`src/rtl/la_pkg.sv`:
```
// Shared logic-analyzer definitions used by the capture, buffering and readout blocks.
`timescale 1ns/1ps
package la_pkg;

    localparam int SAMPLE_W_DEFAULT   = 8;
    localparam int FIFO_DEPTH_DEFAULT = 16;

endpackage

```
`src/rtl/sample_fifo_if.sv`:
```
// Sample buffer handshake and status bundle; the producer/reader side drives master, the buffer is slave.
`timescale 1ns/1ps
interface sample_fifo_if
    import la_pkg::*;
#(
    parameter int WIDTH = SAMPLE_W_DEFAULT,
    parameter int DEPTH = FIFO_DEPTH_DEFAULT
);

    localparam int AW = $clog2(DEPTH);

    logic             clr;
    logic             ring_mode;
    logic             wr_en;
    logic [WIDTH-1:0] wr_data;
    logic             wr_ready;
    logic             rd_en;
    logic [WIDTH-1:0] rd_data;
    logic             rd_valid;
    logic             full;
    logic             empty;
    logic [AW:0]      count;
    logic             overflow;

    modport master (
        output clr, ring_mode, wr_en, wr_data, rd_en,
        input  wr_ready, rd_data, rd_valid, full, empty, count, overflow
    );

    modport slave (
        input  clr, ring_mode, wr_en, wr_data, rd_en,
        output wr_ready, rd_data, rd_valid, full, empty, count, overflow
    );

endinterface

```
`src/rtl/sample_fifo_mem.sv`:
```
// Simple dual-port sample array with synchronous write and a registered read port.
`timescale 1ns/1ps
module sample_fifo_mem #(
    parameter int WIDTH = 8,
    parameter int DEPTH = 16,
    parameter int AW    = $clog2(DEPTH)
) (
    input  logic             clk,
    input  logic             rst_n,
    input  logic             wr_en,
    input  logic [AW-1:0]    wr_addr,
    input  logic [WIDTH-1:0] wr_data,
    input  logic             rd_en,
    input  logic [AW-1:0]    rd_addr,
    output logic [WIDTH-1:0] rd_data
);

    logic [WIDTH-1:0] mem_r [DEPTH];
    logic [WIDTH-1:0] rd_data_r;

    // Storage array; never reset so flushes leave old contents in place.
    always_ff @(posedge clk) begin
        if (wr_en) begin
            mem_r[wr_addr] <= wr_data;
        end
    end

    // Read register; a read of the slot being written this cycle returns the old contents.
    always_ff @(posedge clk or negedge rst_n) begin
        if (!rst_n) begin
            rd_data_r <= {WIDTH{1'b0}};
        end else if (rd_en) begin
            rd_data_r <= mem_r[rd_addr];
        end
    end

    assign rd_data = rd_data_r;

endmodule

```
`src/rtl/sample_fifo.sv`:
```
// Circular sample buffer with drop-or-overwrite full policy, registered read port and sticky overflow.
`timescale 1ns/1ps
module sample_fifo
    import la_pkg::*;
#(
    parameter int WIDTH = SAMPLE_W_DEFAULT,
    parameter int DEPTH = FIFO_DEPTH_DEFAULT
) (
    input  logic         clk,
    input  logic         rst_n,
    sample_fifo_if.slave bus
);

    localparam int          AW      = $clog2(DEPTH);
    localparam logic [AW:0] CNT_MAX = (AW+1)'(DEPTH);
    localparam logic [AW:0] CNT_ONE = (AW+1)'(1'b1);

    logic [AW-1:0] wr_ptr_r;
    logic [AW-1:0] rd_ptr_r;
    logic [AW:0]   count_r;
    logic [AW:0]   count_nxt_s;
    logic          full_r;
    logic          empty_r;
    logic          overflow_r;
    logic          rd_valid_r;

    logic          rd_accept_s;
    logic          wr_accept_s;
    logic          overwrite_s;
    logic          drop_s;
    logic          rd_adv_s;
    logic          mem_we_s;
    logic          mem_re_s;

    assign rd_accept_s = bus.rd_en & ~empty_r;
    assign wr_accept_s = bus.wr_en & (~full_r | rd_accept_s | bus.ring_mode);
    // Ring-mode write into a full buffer with no read pushes the oldest sample out.
    assign overwrite_s = wr_accept_s & full_r & ~rd_accept_s;
    assign drop_s      = bus.wr_en & ~wr_accept_s;
    assign rd_adv_s    = rd_accept_s | overwrite_s;
    assign mem_we_s    = wr_accept_s & ~bus.clr;
    assign mem_re_s    = rd_accept_s & ~bus.clr;

    // Single occupancy update covering write-only, read-only, both and neither.
    always_comb begin
        count_nxt_s = count_r;
        case ({wr_accept_s, rd_accept_s})
            2'b10: begin
                if (!full_r) begin
                    count_nxt_s = count_r + CNT_ONE;
                end else begin
                    count_nxt_s = count_r;
                end
            end
            2'b01:   count_nxt_s = count_r - CNT_ONE;
            default: count_nxt_s = count_r;
        endcase
    end

    // Pointers, occupancy, flags and read-valid pulse; clr flushes everything but memory and rd_data.
    always_ff @(posedge clk or negedge rst_n) begin
        if (!rst_n) begin
            wr_ptr_r   <= {AW{1'b0}};
            rd_ptr_r   <= {AW{1'b0}};
            count_r    <= {(AW+1){1'b0}};
            full_r     <= 1'b0;
            empty_r    <= 1'b1;
            overflow_r <= 1'b0;
            rd_valid_r <= 1'b0;
        end else if (bus.clr) begin
            wr_ptr_r   <= {AW{1'b0}};
            rd_ptr_r   <= {AW{1'b0}};
            count_r    <= {(AW+1){1'b0}};
            full_r     <= 1'b0;
            empty_r    <= 1'b1;
            overflow_r <= 1'b0;
            rd_valid_r <= 1'b0;
        end else begin
            if (wr_accept_s) begin
                wr_ptr_r <= wr_ptr_r + AW'(1'b1);
            end
            if (rd_adv_s) begin
                rd_ptr_r <= rd_ptr_r + AW'(1'b1);
            end
            if (drop_s | overwrite_s) begin
                overflow_r <= 1'b1;
            end
            count_r    <= count_nxt_s;
            full_r     <= (count_nxt_s == CNT_MAX);
            empty_r    <= (count_nxt_s == {(AW+1){1'b0}});
            rd_valid_r <= rd_accept_s;
        end
    end

    sample_fifo_mem #(
        .WIDTH (WIDTH),
        .DEPTH (DEPTH),
        .AW    (AW)
    ) u_mem (
        .clk     (clk),
        .rst_n   (rst_n),
        .wr_en   (mem_we_s),
        .wr_addr (wr_ptr_r),
        .wr_data (bus.wr_data),
        .rd_en   (mem_re_s),
        .rd_addr (rd_ptr_r),
        .rd_data (bus.rd_data)
    );

    assign bus.wr_ready = ~full_r | bus.ring_mode;
    assign bus.rd_valid = rd_valid_r;
    assign bus.full     = full_r;
    assign bus.empty    = empty_r;
    assign bus.count    = count_r;
    assign bus.overflow = overflow_r;

endmodule

```
`src/flat_wrapper.sv`:
```
// flat-port wrapper written by rule: the top's interface ports become plain ports
module sample_fifo_flat import la_pkg::*;
#(
    parameter int WIDTH = SAMPLE_W_DEFAULT,
    parameter int DEPTH = FIFO_DEPTH_DEFAULT
)
  (clk, rst_n, bus_clr, bus_ring_mode, bus_wr_en, bus_wr_data, bus_rd_en, bus_wr_ready, bus_rd_data, bus_rd_valid, bus_full, bus_empty, bus_count, bus_overflow);
  sample_fifo_if #(.WIDTH(WIDTH), .DEPTH(DEPTH)) bus_i ();
  input  logic clk;
  input  logic rst_n;
  input wire logic [$bits(bus_i.clr)-1:0] bus_clr;
  input wire logic [$bits(bus_i.ring_mode)-1:0] bus_ring_mode;
  input wire logic [$bits(bus_i.wr_en)-1:0] bus_wr_en;
  input wire logic [$bits(bus_i.wr_data)-1:0] bus_wr_data;
  input wire logic [$bits(bus_i.rd_en)-1:0] bus_rd_en;
  output wire logic [$bits(bus_i.wr_ready)-1:0] bus_wr_ready;
  output wire logic [$bits(bus_i.rd_data)-1:0] bus_rd_data;
  output wire logic [$bits(bus_i.rd_valid)-1:0] bus_rd_valid;
  output wire logic [$bits(bus_i.full)-1:0] bus_full;
  output wire logic [$bits(bus_i.empty)-1:0] bus_empty;
  output wire logic [$bits(bus_i.count)-1:0] bus_count;
  output wire logic [$bits(bus_i.overflow)-1:0] bus_overflow;
  assign bus_i.clr = bus_clr;
  assign bus_i.ring_mode = bus_ring_mode;
  assign bus_i.wr_en = bus_wr_en;
  assign bus_i.wr_data = bus_wr_data;
  assign bus_i.rd_en = bus_rd_en;
  assign bus_wr_ready = bus_i.wr_ready;
  assign bus_rd_data = bus_i.rd_data;
  assign bus_rd_valid = bus_i.rd_valid;
  assign bus_full = bus_i.full;
  assign bus_empty = bus_i.empty;
  assign bus_count = bus_i.count;
  assign bus_overflow = bus_i.overflow;
  sample_fifo #(.WIDTH(WIDTH), .DEPTH(DEPTH)) u_core (.clk(clk), .rst_n(rst_n), .bus(bus_i));
endmodule
```
`config.mk`:
```
export PLATFORM = ihp-sg13g2
export DESIGN_NAME = sample_fifo_flat
export DESIGN_NICKNAME = d
export VERILOG_FILES = /design/src/rtl/la_pkg.sv /design/src/rtl/sample_fifo_if.sv /design/src/rtl/sample_fifo_mem.sv /design/src/rtl/sample_fifo.sv /design/src/flat_wrapper.sv
export SDC_FILE = /design/constraint.sdc
export NUM_CORES = 1
export LEC_CHECK = 0
export BUFFER_PORTS_ARGS = -buffer_cell sg13g2_buf_2
export CAP_MARGIN = 20
export CORE_MARGIN = 35
export CORE_UTILIZATION = 35
export DETAILED_ROUTE_END_ITERATION = 6
export HOLD_SLACK_MARGIN = 0.06
export PLACE_DENSITY = 0.56
export SYNTH_ARGS = -nofsm -noshare
export SYNTH_HDL_FRONTEND = slang
export SYNTH_SLANG_ARGS = --single-unit
export TNS_END_PERCENT = 10
```
`constraint.sdc`:
```
create_clock -name clk -period 2.4 [get_ports clk]
set_input_delay 0 -clock clk [delete_from_list [all_inputs] [get_ports clk]]
set_output_delay 0 -clock clk [all_outputs]
set_load 0.01 [all_outputs]
```
* Word-level counts from Yosys, hierarchy flattened
Memory sizes are Yosys's and may differ from the RTL's. A register that Yosys moved wholly into a read port is not among the register bits. Index checks and enable logic that the tools add are counted.
Operators by class: multiply operators 0, divide/modulo/power cells 0, muxes and demuxes 14, shift operators 0, bitwise gates (word level) 17, reductions and logical operators 5, $lt $le $gt $ge 0, equality and inequality tests 3, add/subtract/negate cells 4
Operators with widths (count):
- 4-bit two-way mux | 4
- 5-bit two-way mux | 2
- 5-bit case mux with 2 select lines | 1
- 4-bit by 1-bit adder with 4-bit output, second input constant | 2
- 1-bit bitwise AND | 7
- 1-bit two-way mux | 7
- 2-bit nonzero test | 3
- 5-bit by 1-bit adder with 5-bit output, second input constant | 1
- 5-bit == test, second input constant | 1
- 5-bit logical NOT | 1
- 1-bit inverter | 5
- 1-bit OR | 5
- 5-bit by 1-bit subtractor with 5-bit output, second input constant | 1
- 2-bit by 1-bit == test with 1-bit output, second input constant | 1
- 2-bit == test, second input constant | 1
- 1-bit logical NOT | 1
Storage, ports and cells: word-level logic and storage cells 51, memory bits (writable) 128, memory bits (read-only) 0, input port bits 14, register bits after elaboration 17, memories kept 1, latch bits 0
Memories:
- u_core.u_mem.mem_r | words 16, bits a word 8, read ports 1, clocked after memory_dff 1, write ports 1, line sample_fifo_mem.sv:18 | logic [WIDTH-1:0] mem_r [DEPTH];

* Longest topological paths before layout
Gate-level depths: netlist of run 1.
depth after elaboration 10, depth in mapped cells 8, gate-level depth less buffers 6

* Hierarchy
From an unflattened synthesis of run 1, not the netlist that was laid out.
Second synthesis, totals: cells, all modules 543, area total of the unflattened synthesis 13464.4 um^2
Modules (own cells, without submodules):
- sample_fifo_mem | area an instance 11786.2 um^2, instances 1, cells an instance 443
- sample_fifo | area an instance 1678.2 um^2, instances 1, cells an instance 100

* Worst setup path after synthesis of run 1
Ideal clock, no wire load.
path type register -> register, start register u_core.full_r, in the netlist u_core.bus.full, end memory u_core.u_mem.mem_r[10][7], arrival time 1.088 ns, path slack 1.190 ns, stages on the path, launching flop included 8, path buffers 1, library setup time 0.122 ns, cell sequence dfrbpq_1 nor2b_2 inv_1 o21ai_1 or4_2 nor3_2 buf_8 mux2_1
Between the ends: word-level cells in the longest chain between the ends 7
Ends and longest elaborated chain:
- from (decl) | line sample_fifo.sv:22 | logic full_r;
- from (signal assigned) | line sample_fifo.sv:89 | full_r <= (count_nxt_s == CNT_MAX);
- 1-bit inverter | line sample_fifo.sv:36 | assign wr_accept_s = bus.wr_en & (~full_r | rd_accept_s | bus.ring_mode);
- 1-bit OR (2 in a row) | line sample_fifo.sv:36
- 1-bit bitwise AND | line sample_fifo.sv:36
- 1-bit bitwise AND | line sample_fifo.sv:41 | assign mem_we_s = wr_accept_s & ~bus.clr;
- 1-bit two-way mux | line sample_fifo_mem.sv:23 | if (wr_en) begin
- 1-bit two-way mux (implied by the code) | line sample_fifo_mem.sv:24 | mem_r[wr_addr] <= wr_data;
- to (decl) | line sample_fifo_mem.sv:18
No other way between the ends.

* Final worst setup path of run 1
start register u_core.full_r, in the netlist u_core.bus.full, end memory u_core.u_mem.mem_r[1][0]
The elaborated chain is that of the path after synthesis.

==> flow_summary.yaml, run 1 <==
outcome:
  status: "finished, violations left"
  violations: "max-fanout violations"
pwr:
  p_per_area_mw_per_mm2: 466
  p_leak_nw: 1450
  peakVddDrop_v: 0.00369
routing:
  wl_metal4_um: 222
  wl_metal2_um: 13300
  drt_wl_total_um: 25100
  vias_per_cell: 5.84
  drcViolationCount: 0
  firstDrtPassIters: 4
  drt-wirelength-per-cell_um: 31.7
  vias: 4630
  dr_wl_metal3_um: 11600
  ant_nets: 0
  drtIter0Drc: 160
job:
  drv_cap: 0
min_path:
  worstHoldPathType: "in2reg"
cells_and_area:
  final_nets: 802
  syn2layout_area_growth_pct: 20.6
  antennaDiodeCount: 0
  design_area_sq_mm: 0.0161
  layout-drive-gt1-share_pct: 12.6
synthesis:
  syn_avg_cell_area_sq_um: 23.5
  synth_area_sq_mm: 0.0134
  yosys_warnings: 1
  synth.distinct_cells: 36
  syn_inst: 570
  seq_area_frac_synth_pct: 56.0
  ys_ff_latch: 153
floorplanning:
  fp.dieW_um: 266
  start_util_pct: 35.5
  nWellTaps: 0
  die_y_um: 266
  core_sq_mm: 0.0377
  num_rows: 51
  die-area_sq_mm: 0.0705
  ioPinCount: 32
grt:
  grt_pass1_vias: 5120
  busiest_layer: "Metal2"
  metal2_usage_pct: 11.1
  grtUsagemetal3_pct: 8.22
  grt_usage_pct: 4.77
  grt_pass1_wl_um: 37600
  gr-total-overflow: 0
  globalRoutemetal4Util_pct: 0
  grt_max_degree: 17
  antenna_found_initial: 0
clock_network:
  cts_max_path_buffers: 3
  numCtsBuffers: 49
  cts_tree: "done"
  clk_latency_ns: 0.37
  clkTransAtPathRegs_ns: 0.03
  clockRootBuffer: "buf_8"
  htreeDepth: 5
  cts_post_setup_buffers_inserted: 0
  clock-sinks: 153
setup_path:
  cp_slowest_cell: "nor2_1"
  cp_slowest_stage_delay_ns: 0.49
  cp-startpoint: "u_core.bus.full"
  timing.rr.end: "u_core.u_mem.mem_r[1][0]"
  cp.required_ns: 2.65
  rrSetupSlack_ns: 0.76
  worstPathMaxFanout: 8
  path_depth: 6
  startpoint_type: "flop"
  cp.arrival_ns: 1.88
  crit_type: "reg2reg"
  cp-end-kind: "flop"
  cp_num_buf_inv: 1
  critPathCapture: "u_core.u_mem.mem_r[1][0]"
  cp_top_family: "simple AND/OR/NAND/NOR gates"
  path_cells: "nor2b_2 -> inv_1 -> o21ai_1 -> or4_2 -> nor2_1 -> mux2_1"
  r2r_start: "u_core.bus.full"
  r2r_cells: 6
place:
  place.gp.congestion: 0.474
  hpwl_um: 18300
  place_area_sq_mm: 0.0144
  numPortBuffers: 31
sta:
  clock.fmax_ghz: 0.611
  drv_fanout: 1
  setup_violations: 0
  tightest_slew_ns: 0.627
  fin_crit_sh_pct: 68.2
  rsz0062_at_grt: "false"
  slew_headroom_pct: 75.0
  skew_ns: 0.00597
  slew_viol_final: 0
  final.setup.tns_ns: 0
  finalHoldViolations: 0
  period_needed_ns: 1.64
  hold_ws_ns: 0.179
[power by group]
group	internal (mW)	switching (mW)	total [mW]
sequential	3.88	0.129	4.01
combinational	0.358	0.281	0.640
clock	1.98	0.885	2.87
total	6.22	1.29	7.52
[layer usage]
layer   share of wire [%]  vias to the layer above
Metal1                  -                     2468
Metal2                 53                     2103
Metal3                 46                       59
Metal4               0.88                        0
Metal5                  0                        -
[metrics by stage]
step           worst slack, ns  total power, mW  cells  utilization, %
2_1_floorplan             1.19             4.45    697               -
5_1_grt                  0.610             7.76    793            42.9
3_5_place_dp             0.711             4.67    723            38.2
3_3_place_gp             0.753             4.65    723            38.2
4_1_cts                  0.732             7.56    793            42.9
6_report                 0.763             7.52    793            42.9
[cell type report]
class / instances / area [sq um]
Multi-Input combinational cell: 349 / 5230
Tie cell: 128 / 929
Clock inverter: 7 / 38.1
Timing Repair Buffer: 96 / 885
Clock buffer: 49 / 1500
Sequential cell: 153 / 7500
Inverter: 11 / 59.9
Fill cell: 2202 / 21500
[worst min-delay path by stage]
stage	startpoint	endpoint	cells past startpoint
final	bus_clr	u_core.bus.count[0]	3
after global routing	bus_clr	u_core.bus.empty	3
after CTS	bus_clr	u_core.bus.empty	3
after detailed placement	bus_clr	u_core.bus.empty	2
after global placement	bus_clr	u_core.bus.empty	2
after floorplan	bus_ring_mode	bus_wr_ready	2
[worst reg2reg max path: cells and delay by family (launching register included)]
| family | cells | stage delay, ns |
|---|---|---|
| multiplexers | 1 | 0.28 |
| AO/OA/AOI/OAI | 1 | 0.13 |
| flip-flops | 1 | 0.20 |
| buffers and inverters | 1 | 0.05 |
| AND/OR/NAND/NOR | 3 | 0.85 |
[cells in the mapped netlist]
cell / n / share of area, %
nor2b_1: 2 / 0.14
nand2_1: 16 / 0.87
xnor2_1: 7 / 0.76
mux4_1: 17 / 4.8
nand2b_1: 14 / 0.95
or3_1: 1 / 0.095
or4_2: 3 / 0.37
nand4_1: 3 / 0.24
a21oi_2: 1 / 0.11
buf_8: 7 / 1.2
buf_4: 6 / 0.65
buf_2: 17 / 1.2
nor2_2: 3 / 0.24
nand2b_2: 1 / 0.11
nand2_2: 1 / 0.081
inv_1: 11 / 0.45
nor2_1: 36 / 2.0
or4_1: 2 / 0.22
mux2_1: 161 / 22
and2_1: 2 / 0.14
nor2b_2: 1 / 0.095
or2_1: 2 / 0.14
tiehi: 1 / 0.054
xor2_1: 3 / 0.33
o21ai_1: 20 / 1.4
and2_2: 1 / 0.081
buf_1: 26 / 1.4
and3_1: 1 / 0.095
dfrbpq_1: 153 / 56
nor3_1: 15 / 1.0
nor3_2: 3 / 0.37
nor4_2: 3 / 0.49
nor4_1: 4 / 0.33
nand3_1: 12 / 0.81
a21oi_1: 6 / 0.41
a22oi_1: 8 / 0.65
[cells in the final DEF (no fill, tap or decap), drive strengths merged, types with 3 or more instances in the layout]
| cell type | count |
|---|---|
| a21oi | 7 |
| a22oi | 8 |
| and2 | 3 |
| buf | 131 |
| dfrbpq | 153 |
| dlygate4sd3 | 14 |
| inv | 18 |
| mux2 | 161 |
| mux4 | 17 |
| nand2 | 17 |
| nand2b | 15 |
| nand3 | 12 |
| nand4 | 3 |
| nor2 | 39 |
| nor2b | 3 |
| nor3 | 18 |
| nor4 | 7 |
| o21ai | 20 |
| or4 | 5 |
| tiehi | 128 |
| xnor2 | 7 |
| xor2 | 3 |
[logic make-up after synthesis]
kind of cell | after synthesis | share of synthesized area (%)
compound gates | 35 | 2.52
buf+inv | 67 | 4.89
flops | 153 | 56.0
simple gates | 126 | 8.81
mux | 178 | 26.7
xor+xnor | 10 | 1.08
other cells | 1 | 0.0542
[state kept, by name (all words and copies together), names as in the netlist]
| name | cells |
|---|---|
| u_core.rd_ptr_r | 4 |
| u_core.u_mem.rd_data | 8 |
| u_core.bus.overflow | 1 |
| u_core.bus.count | 5 |
| u_core.bus.rd_valid | 1 |
| u_core.wr_ptr_r | 4 |
| u_core.bus.empty | 1 |
| u_core.u_mem.mem_r | 128 |
| u_core.bus.full | 1 |
[timing repair]
action	4_1_cts	5_1_grt
endpoints found under the hold margin	116	0
hold buffers	14	0
gates resized for setup	0	0
(Power assumes the default switching activity.)
==> run 2, diff against run 1 <==
--- a/config.mk
+++ b/config.mk
@@ -11,7 +11,7 @@
 export CORE_UTILIZATION = 35
 export DETAILED_ROUTE_END_ITERATION = 6
 export HOLD_SLACK_MARGIN = 0.06
-export PLACE_DENSITY = 0.56
+export PLACE_DENSITY = 0.58
 export SYNTH_ARGS = -nofsm -noshare
 export SYNTH_HDL_FRONTEND = slang
 export SYNTH_SLANG_ARGS = --single-unit
==> constraint.sdc (replaced) <==
create_clock -name clk -period 1.5 [get_ports clk]
set_input_delay 0 -clock clk [delete_from_list [all_inputs] [get_ports clk]]
set_output_delay 0 -clock clk [all_outputs]
set_load 0.01 [all_outputs]
==> run 2 against run 1 <==
- the run still ends with max-fanout violations unresolved
- count of clock-buffer cells in the layout is the same
- flip-flop and latch count stayed put
- via count up 3.0%
- highest routed layer is now Metal5
- worst hold slack improved by 0.024 ns
- sequential share of layout area fell by 0.84 points
- non-clock buffer count up 25
- routed wire length decreased by 0.63%
- total power up 60%
- die area did not move
- sequential power is 60% higher
- maximum frequency rose by 17%
==> flow_summary.yaml, run 2 (synthesis gave the netlist of run 1 again) <==
outcome:
  status: "finished, violations left"
  violations: "max-fanout violations"
sta:
  skew_ns: 0.0175
  finalHoldViolations: 0
  clock.fmax_ghz: 0.713
  tightest_slew_ns: 0.346
  rsz0062_at_grt: "false"
  drv_fanout: 1
  fin_crit_sh_pct: 93.4
  setup_violations: 0
  slew_headroom_pct: 86.2
  slew_viol_final: 0
  period_needed_ns: 1.40
  final.setup.tns_ns: 0
routing:
  drcViolationCount: 0
  ant_nets: 0
  firstDrtPassIters: 4
  drtIter0Drc: 164
  vias: 4771
  drt_wl_total_um: 24900
  vias_per_cell: 5.83
  drt-wirelength-per-cell_um: 30.5
setup_path:
  startpoint_type: "flop"
  crit_type: "reg2reg"
  cp-startpoint: "u_core.bus.full"
  cp.required_ns: 1.75
  cp_slowest_stage_delay_ns: 0.27
  cp.arrival_ns: 1.65
  r2r_start: "u_core.bus.full"
  worstPathMaxFanout: 6
  cp_slowest_cell: "nor4_2"
  cp-end-kind: "flop"
  path_cells: "nor2b_2 -> a21oi_2 -> nand2b_2 -> nor4_2 -> buf_1 -> mux2_1"
cells_and_area:
  layout-drive-gt1-share_pct: 14.4
  fillers: 2167
  final_nets: 827
  register_area_sq_mm: 0.00750
  top_register: "u_core.u_mem.mem_r"
  multi_input_area_sq_mm: 0.00523
  layout_common_cells: "mux2_1, dfrbpq_1, tiehi, buf_1, buf_2"
  syn2layout_area_growth_pct: 22.8
  final_common_cell: "mux2_1"
  design_area_sq_mm: 0.0164
  largest_reg_flops: 128
  antennaDiodeCount: 0
grt:
  grt_pass1_wl_um: 38000
  grt_pass1_vias: 5223
  gr-total-overflow: 0
  grt_max_degree: 17
  antenna_found_initial: 0
  grt_usage_pct: 4.80
floorplanning:
  num_rows: 51
  fp.dieW_um: 266
  core_sq_mm: 0.0377
  ioPinCount: 32
  start_util_pct: 35.5
  nWellTaps: 0
  die_y_um: 266
  die-area_sq_mm: 0.0705
clock_network:
  clk_latency_ns: 0.38
  numCtsBuffers: 49
  cts_tree: "done"
  cts_post_setup_buffers_inserted: 0
  clock-sinks: 153
  clockRootBuffer: "buf_8"
  clkTransAtPathRegs_ns: 0.03
  htreeDepth: 5
  cts_max_path_buffers: 3
pwr:
  peakVddDrop_v: 0.00676
  p_leak_nw: 1440
  p_per_area_mw_per_mm2: 733
place:
  place.gp.congestion: 0.474
  place_area_sq_mm: 0.0146
  hpwl_um: 18500
  numPortBuffers: 31
min_path:
  min_from: "bus_wr_data[3]"
  worstHoldPathType: "in2reg"
job:
  drv_cap: 0
[run 2: cell count changes in the layout (fill, tap and decap cells not counted)]
cell / change
buf_4: +6
nor2_2: +1
dlygate4sd3_1: +2
buf_2: +9
buf_1: +6
nor2_1: -1
buf_8: +2
[run 2: stage by stage]
step	setup slack [ns]	cells	hold slack, ns	util [%]	power [mW]
final	0.0983	818	0.203	43.6	12.0
after floorplan	0.290	697	0.0804	-	7.12
after detailed placement	0.0922	746	0.212	38.8	7.50
after global routing	0.0242	818	0.173	43.6	12.5
after CTS	0.0956	818	0.181	43.6	12.1
after global placement	0.126	746	0.206	38.8	7.47
[run 2: repair_timing]
| action | in CTS | in global routing |
|---|---|---|
| setup endpoints to repair | 0 | 3 |
| hold buffers | 16 | 0 |
| gates resized for setup | 0 | 2 |
| hold endpoints to repair | 120 | 0 |
[run 2: path summary, 6_finish.rpt]
kind / endpoint / depth (start not counted) / slack (ns)
worst max-delay path: u_core.u_mem.mem_r[4][2] / 6 / 0.1
worst min-delay path: u_core.u_mem.mem_r[3][3] / 3 / 0.20
worst max register to register: u_core.u_mem.mem_r[4][2] / 6 / 0.1
worst min register to register: u_core.u_mem.rd_data[6] / 2 / 0.30
max in group asynchronous: u_core.rd_ptr_r[3] / 4 / 0.76
min in group asynchronous: u_core.bus.count[0] / 2 / 0.28
[run 2: critical path: cells and delay by family, from the launching register on]
kind            cells  cell delay (ns)
compound gates      1             0.12
simple gates        3             0.54
buf+inv             1             0.22
flops               1             0.21
mux                 1             0.20
[run 2: per-layer routing]
metal	wire, um	part of all wire [%]	track usage (%)
Metal3	10600	42	7.59
Metal5	9	0.036	0
Metal2	14100	57	12.0
Metal4	249	1.0	0
[run 2: power by group]
| group | internal (mW) | switching [mW] |
|---|---|---|
| Combinational | 0.593 | 0.462 |
| Sequential | 6.21 | 0.210 |
| Clock | 3.17 | 1.40 |
| Total | 9.98 | 2.07 |
[run 2: layout make-up]
type / instances / area share, %
flip-flops and latches: 153 / 45.6
clock buffers: 49 / 9.15
multi-input cells: 349 / 31.8
inverters: 11 / 0.364
clock inverters: 7 / 0.232
tie cells: 128 / 5.65
repair buffers: 121 / 7.16
==> run 3, diff against run 2 <==
--- a/config.mk
+++ b/config.mk
@@ -10,8 +10,8 @@
 export CORE_MARGIN = 35
 export CORE_UTILIZATION = 35
 export DETAILED_ROUTE_END_ITERATION = 6
-export HOLD_SLACK_MARGIN = 0.06
 export PLACE_DENSITY = 0.58
+export RECOVER_POWER = 25
 export SYNTH_ARGS = -nofsm -noshare
 export SYNTH_HDL_FRONTEND = slang
 export SYNTH_SLANG_ARGS = --single-unit
==> run 3 against run 2 <==
- the run still ends with max-fanout violations unresolved
- clock skew about the same
- critical path depth did not move
- sequential power is essentially flat
- setup slack better by 0.0047 ns
- maximum frequency increased by 0.34%
- total power down 0.31%
- core utilization decreased by 0.19 points
- combinational power is essentially flat
- critical endpoint unchanged
- highest routed layer unchanged
- routed wire length about the same
- global-route usage barely moved
- clock power barely moved
==> flow_summary.yaml, run 3 (synthesis gave the netlist of run 1 again) <==
clock_network:
  cts_tree: "done"
  cts_max_path_buffers: 3
  clkTransAtPathRegs_ns: 0.03
  clockRootBuffer: "buf_8"
  htreeDepth: 5
  clock-sinks: 153
  clk_latency_ns: 0.38
  numCtsBuffers: 49
pwr:
  peakVddDrop_v: 0.00675
  p_per_area_mw_per_mm2: 734
  finalPower_mw: 12.0
  p_leak_nw: 1440
cells_and_area:
  fillers: 2175
  final_common_cell: "mux2_1"
  register_area_sq_mm: 0.00750
  multi_input_area_sq_mm: 0.00523
  largest_reg_flops: 128
  top_register: "u_core.u_mem.mem_r"
  syn2layout_area_growth_pct: 22.3
  layout-drive-gt1-share_pct: 12.0
  final_nets: 825
  antennaDiodeCount: 0
  fin_cells: 816
  design_area_sq_mm: 0.0164
  layout_common_cells: "mux2_1, dfrbpq_1, tiehi, buf_1"
sta:
  skew_ns: 0.0180
  rsz0062_at_grt: "false"
  tightest_slew_ns: 0.339
  slew_headroom_pct: 86.5
  setup_violations: 0
  drv_fanout: 1
  slew_viol_final: 0
  period_needed_ns: 1.40
  final.setup.tns_ns: 0
  fin_crit_sh_pct: 93.1
  clock.fmax_ghz: 0.716
  finalHoldViolations: 0
routing:
  vias_per_cell: 5.87
  drt_wl_total_um: 24900
  drtIter0Drc: 191
  drcViolationCount: 0
  ant_nets: 0
  drt-wirelength-per-cell_um: 30.6
  vias: 4792
  firstDrtPassIters: 4
setup_path:
  cp-end-kind: "flop"
  cp_num_buf_inv: 1
  r2r_start: "u_core.bus.empty"
  crit_type: "reg2reg"
  cp_slowest_stage_delay_ns: 0.27
  startpoint_type: "flop"
  cp_top_family: "simple AND/OR/NAND/NOR gates"
  timing.rr.end: "u_core.u_mem.mem_r[4][2]"
  cp_slowest_cell: "nor4_2"
  cp.required_ns: 1.75
  cp.arrival_ns: 1.64
  path_cells: "nand2_2 -> a21oi_2 -> nand2b_2 -> nor4_2 -> buf_1 -> mux2_1"
  worstPathMaxFanout: 6
  r2r_cells: 6
  rrSetupSlack_ns: 0.10
floorplanning:
  start_util_pct: 35.5
  die-area_sq_mm: 0.0705
  nWellTaps: 0
  core_sq_mm: 0.0377
  ioPinCount: 32
  fp.dieW_um: 266
  die_y_um: 266
  num_rows: 51
outcome:
  violations: "max-fanout violations"
  status: "finished, violations left"
grt:
  grt_pass1_vias: 5216
  gr-total-overflow: 0
  grt_pass1_wl_um: 38100
  grt_usage_pct: 4.80
  grt_max_degree: 17
  antenna_found_initial: 0
job:
  drv_cap: 0
place:
  placed_cells: 746
  place_area_sq_mm: 0.0146
  hpwl_um: 18500
  place.gp.congestion: 0.474
  numPortBuffers: 31
min_path:
  min_delay_path_depth: 3
  whs_endpoint: "u_core.u_mem.mem_r[10][0]"
  min_from: "bus_wr_data[0]"
  worstHoldPathType: "in2reg"
[run 3: changes by cell type in the layout (fill, tap and decap cells not counted), sizes merged]
cell / delta
dlygate4sd3: -2
[run 3: layer usage]
metal	vias to the layer above	wire length [um]	track usage (%)
Metal5	-	9	0
Metal4	4	302	0
Metal3	59	10600	7.60
Metal2	2206	14000	12.0
Metal1	2523	-	-
[run 3: where the power goes]
group          total [mW]  switching [mW]  internal, mW
Sequential           6.42           0.207          6.21
Clock                4.57            1.39          3.17
Combinational        1.02           0.460         0.564
[run 3: worst max-delay path by stage]
stage | end | start | slack, ns | cells after the start
after global routing | u_core.u_mem.mem_r[14][7] | u_core.bus.full | 0.02 | 6
after detailed placement | u_core.u_mem.mem_r[5][3] | u_core.bus.full | 0.09 | 7
after CTS | u_core.u_mem.mem_r[5][3] | u_core.bus.full | 0.1 | 7
after global placement | u_core.u_mem.mem_r[5][5] | u_core.bus.full | 0.13 | 7
final | u_core.u_mem.mem_r[4][2] | u_core.bus.empty | 0.10 | 6
after floorplan | u_core.u_mem.mem_r[10][7] | u_core.bus.full | 0.29 | 7
[run 3: stage by stage]
stage | utilization (%) | hold WS, ns | worst slack (ns)
2_1_floorplan | - | 0.0804 | 0.290
3_3_place_gp | 38.8 | 0.206 | 0.126
3_5_place_dp | 38.8 | 0.212 | 0.0922
4_1_cts | 43.5 | 0.000319 | 0.0956
5_1_grt | 43.5 | 0.00275 | 0.0217
6_report | 43.5 | 0.00784 | 0.103
[run 3: cell type report]
type | count | share of cell area [%]
Clock buffer | 49 | 9.19
Sequential cell | 153 | 45.8
Multi-Input combinational cell | 349 | 32.0
Inverter | 11 | 0.366
Clock inverter | 7 | 0.233
Timing Repair Buffer | 119 | 6.78
Tie cell | 128 | 5.68
[run 3: timing repair]
action	CTS	global route
hold endpoints to repair	45	0
setup endpoints to repair	0	3
hold buffers	14	0
resized for setup	0	2
setup buffers	0	0
[run 3: worst min-delay path: cells and delay by family]
family | cells | cell delay (ns)
multiplexers | 1 | 0.14
buffers and inverters | 2 | 0.20
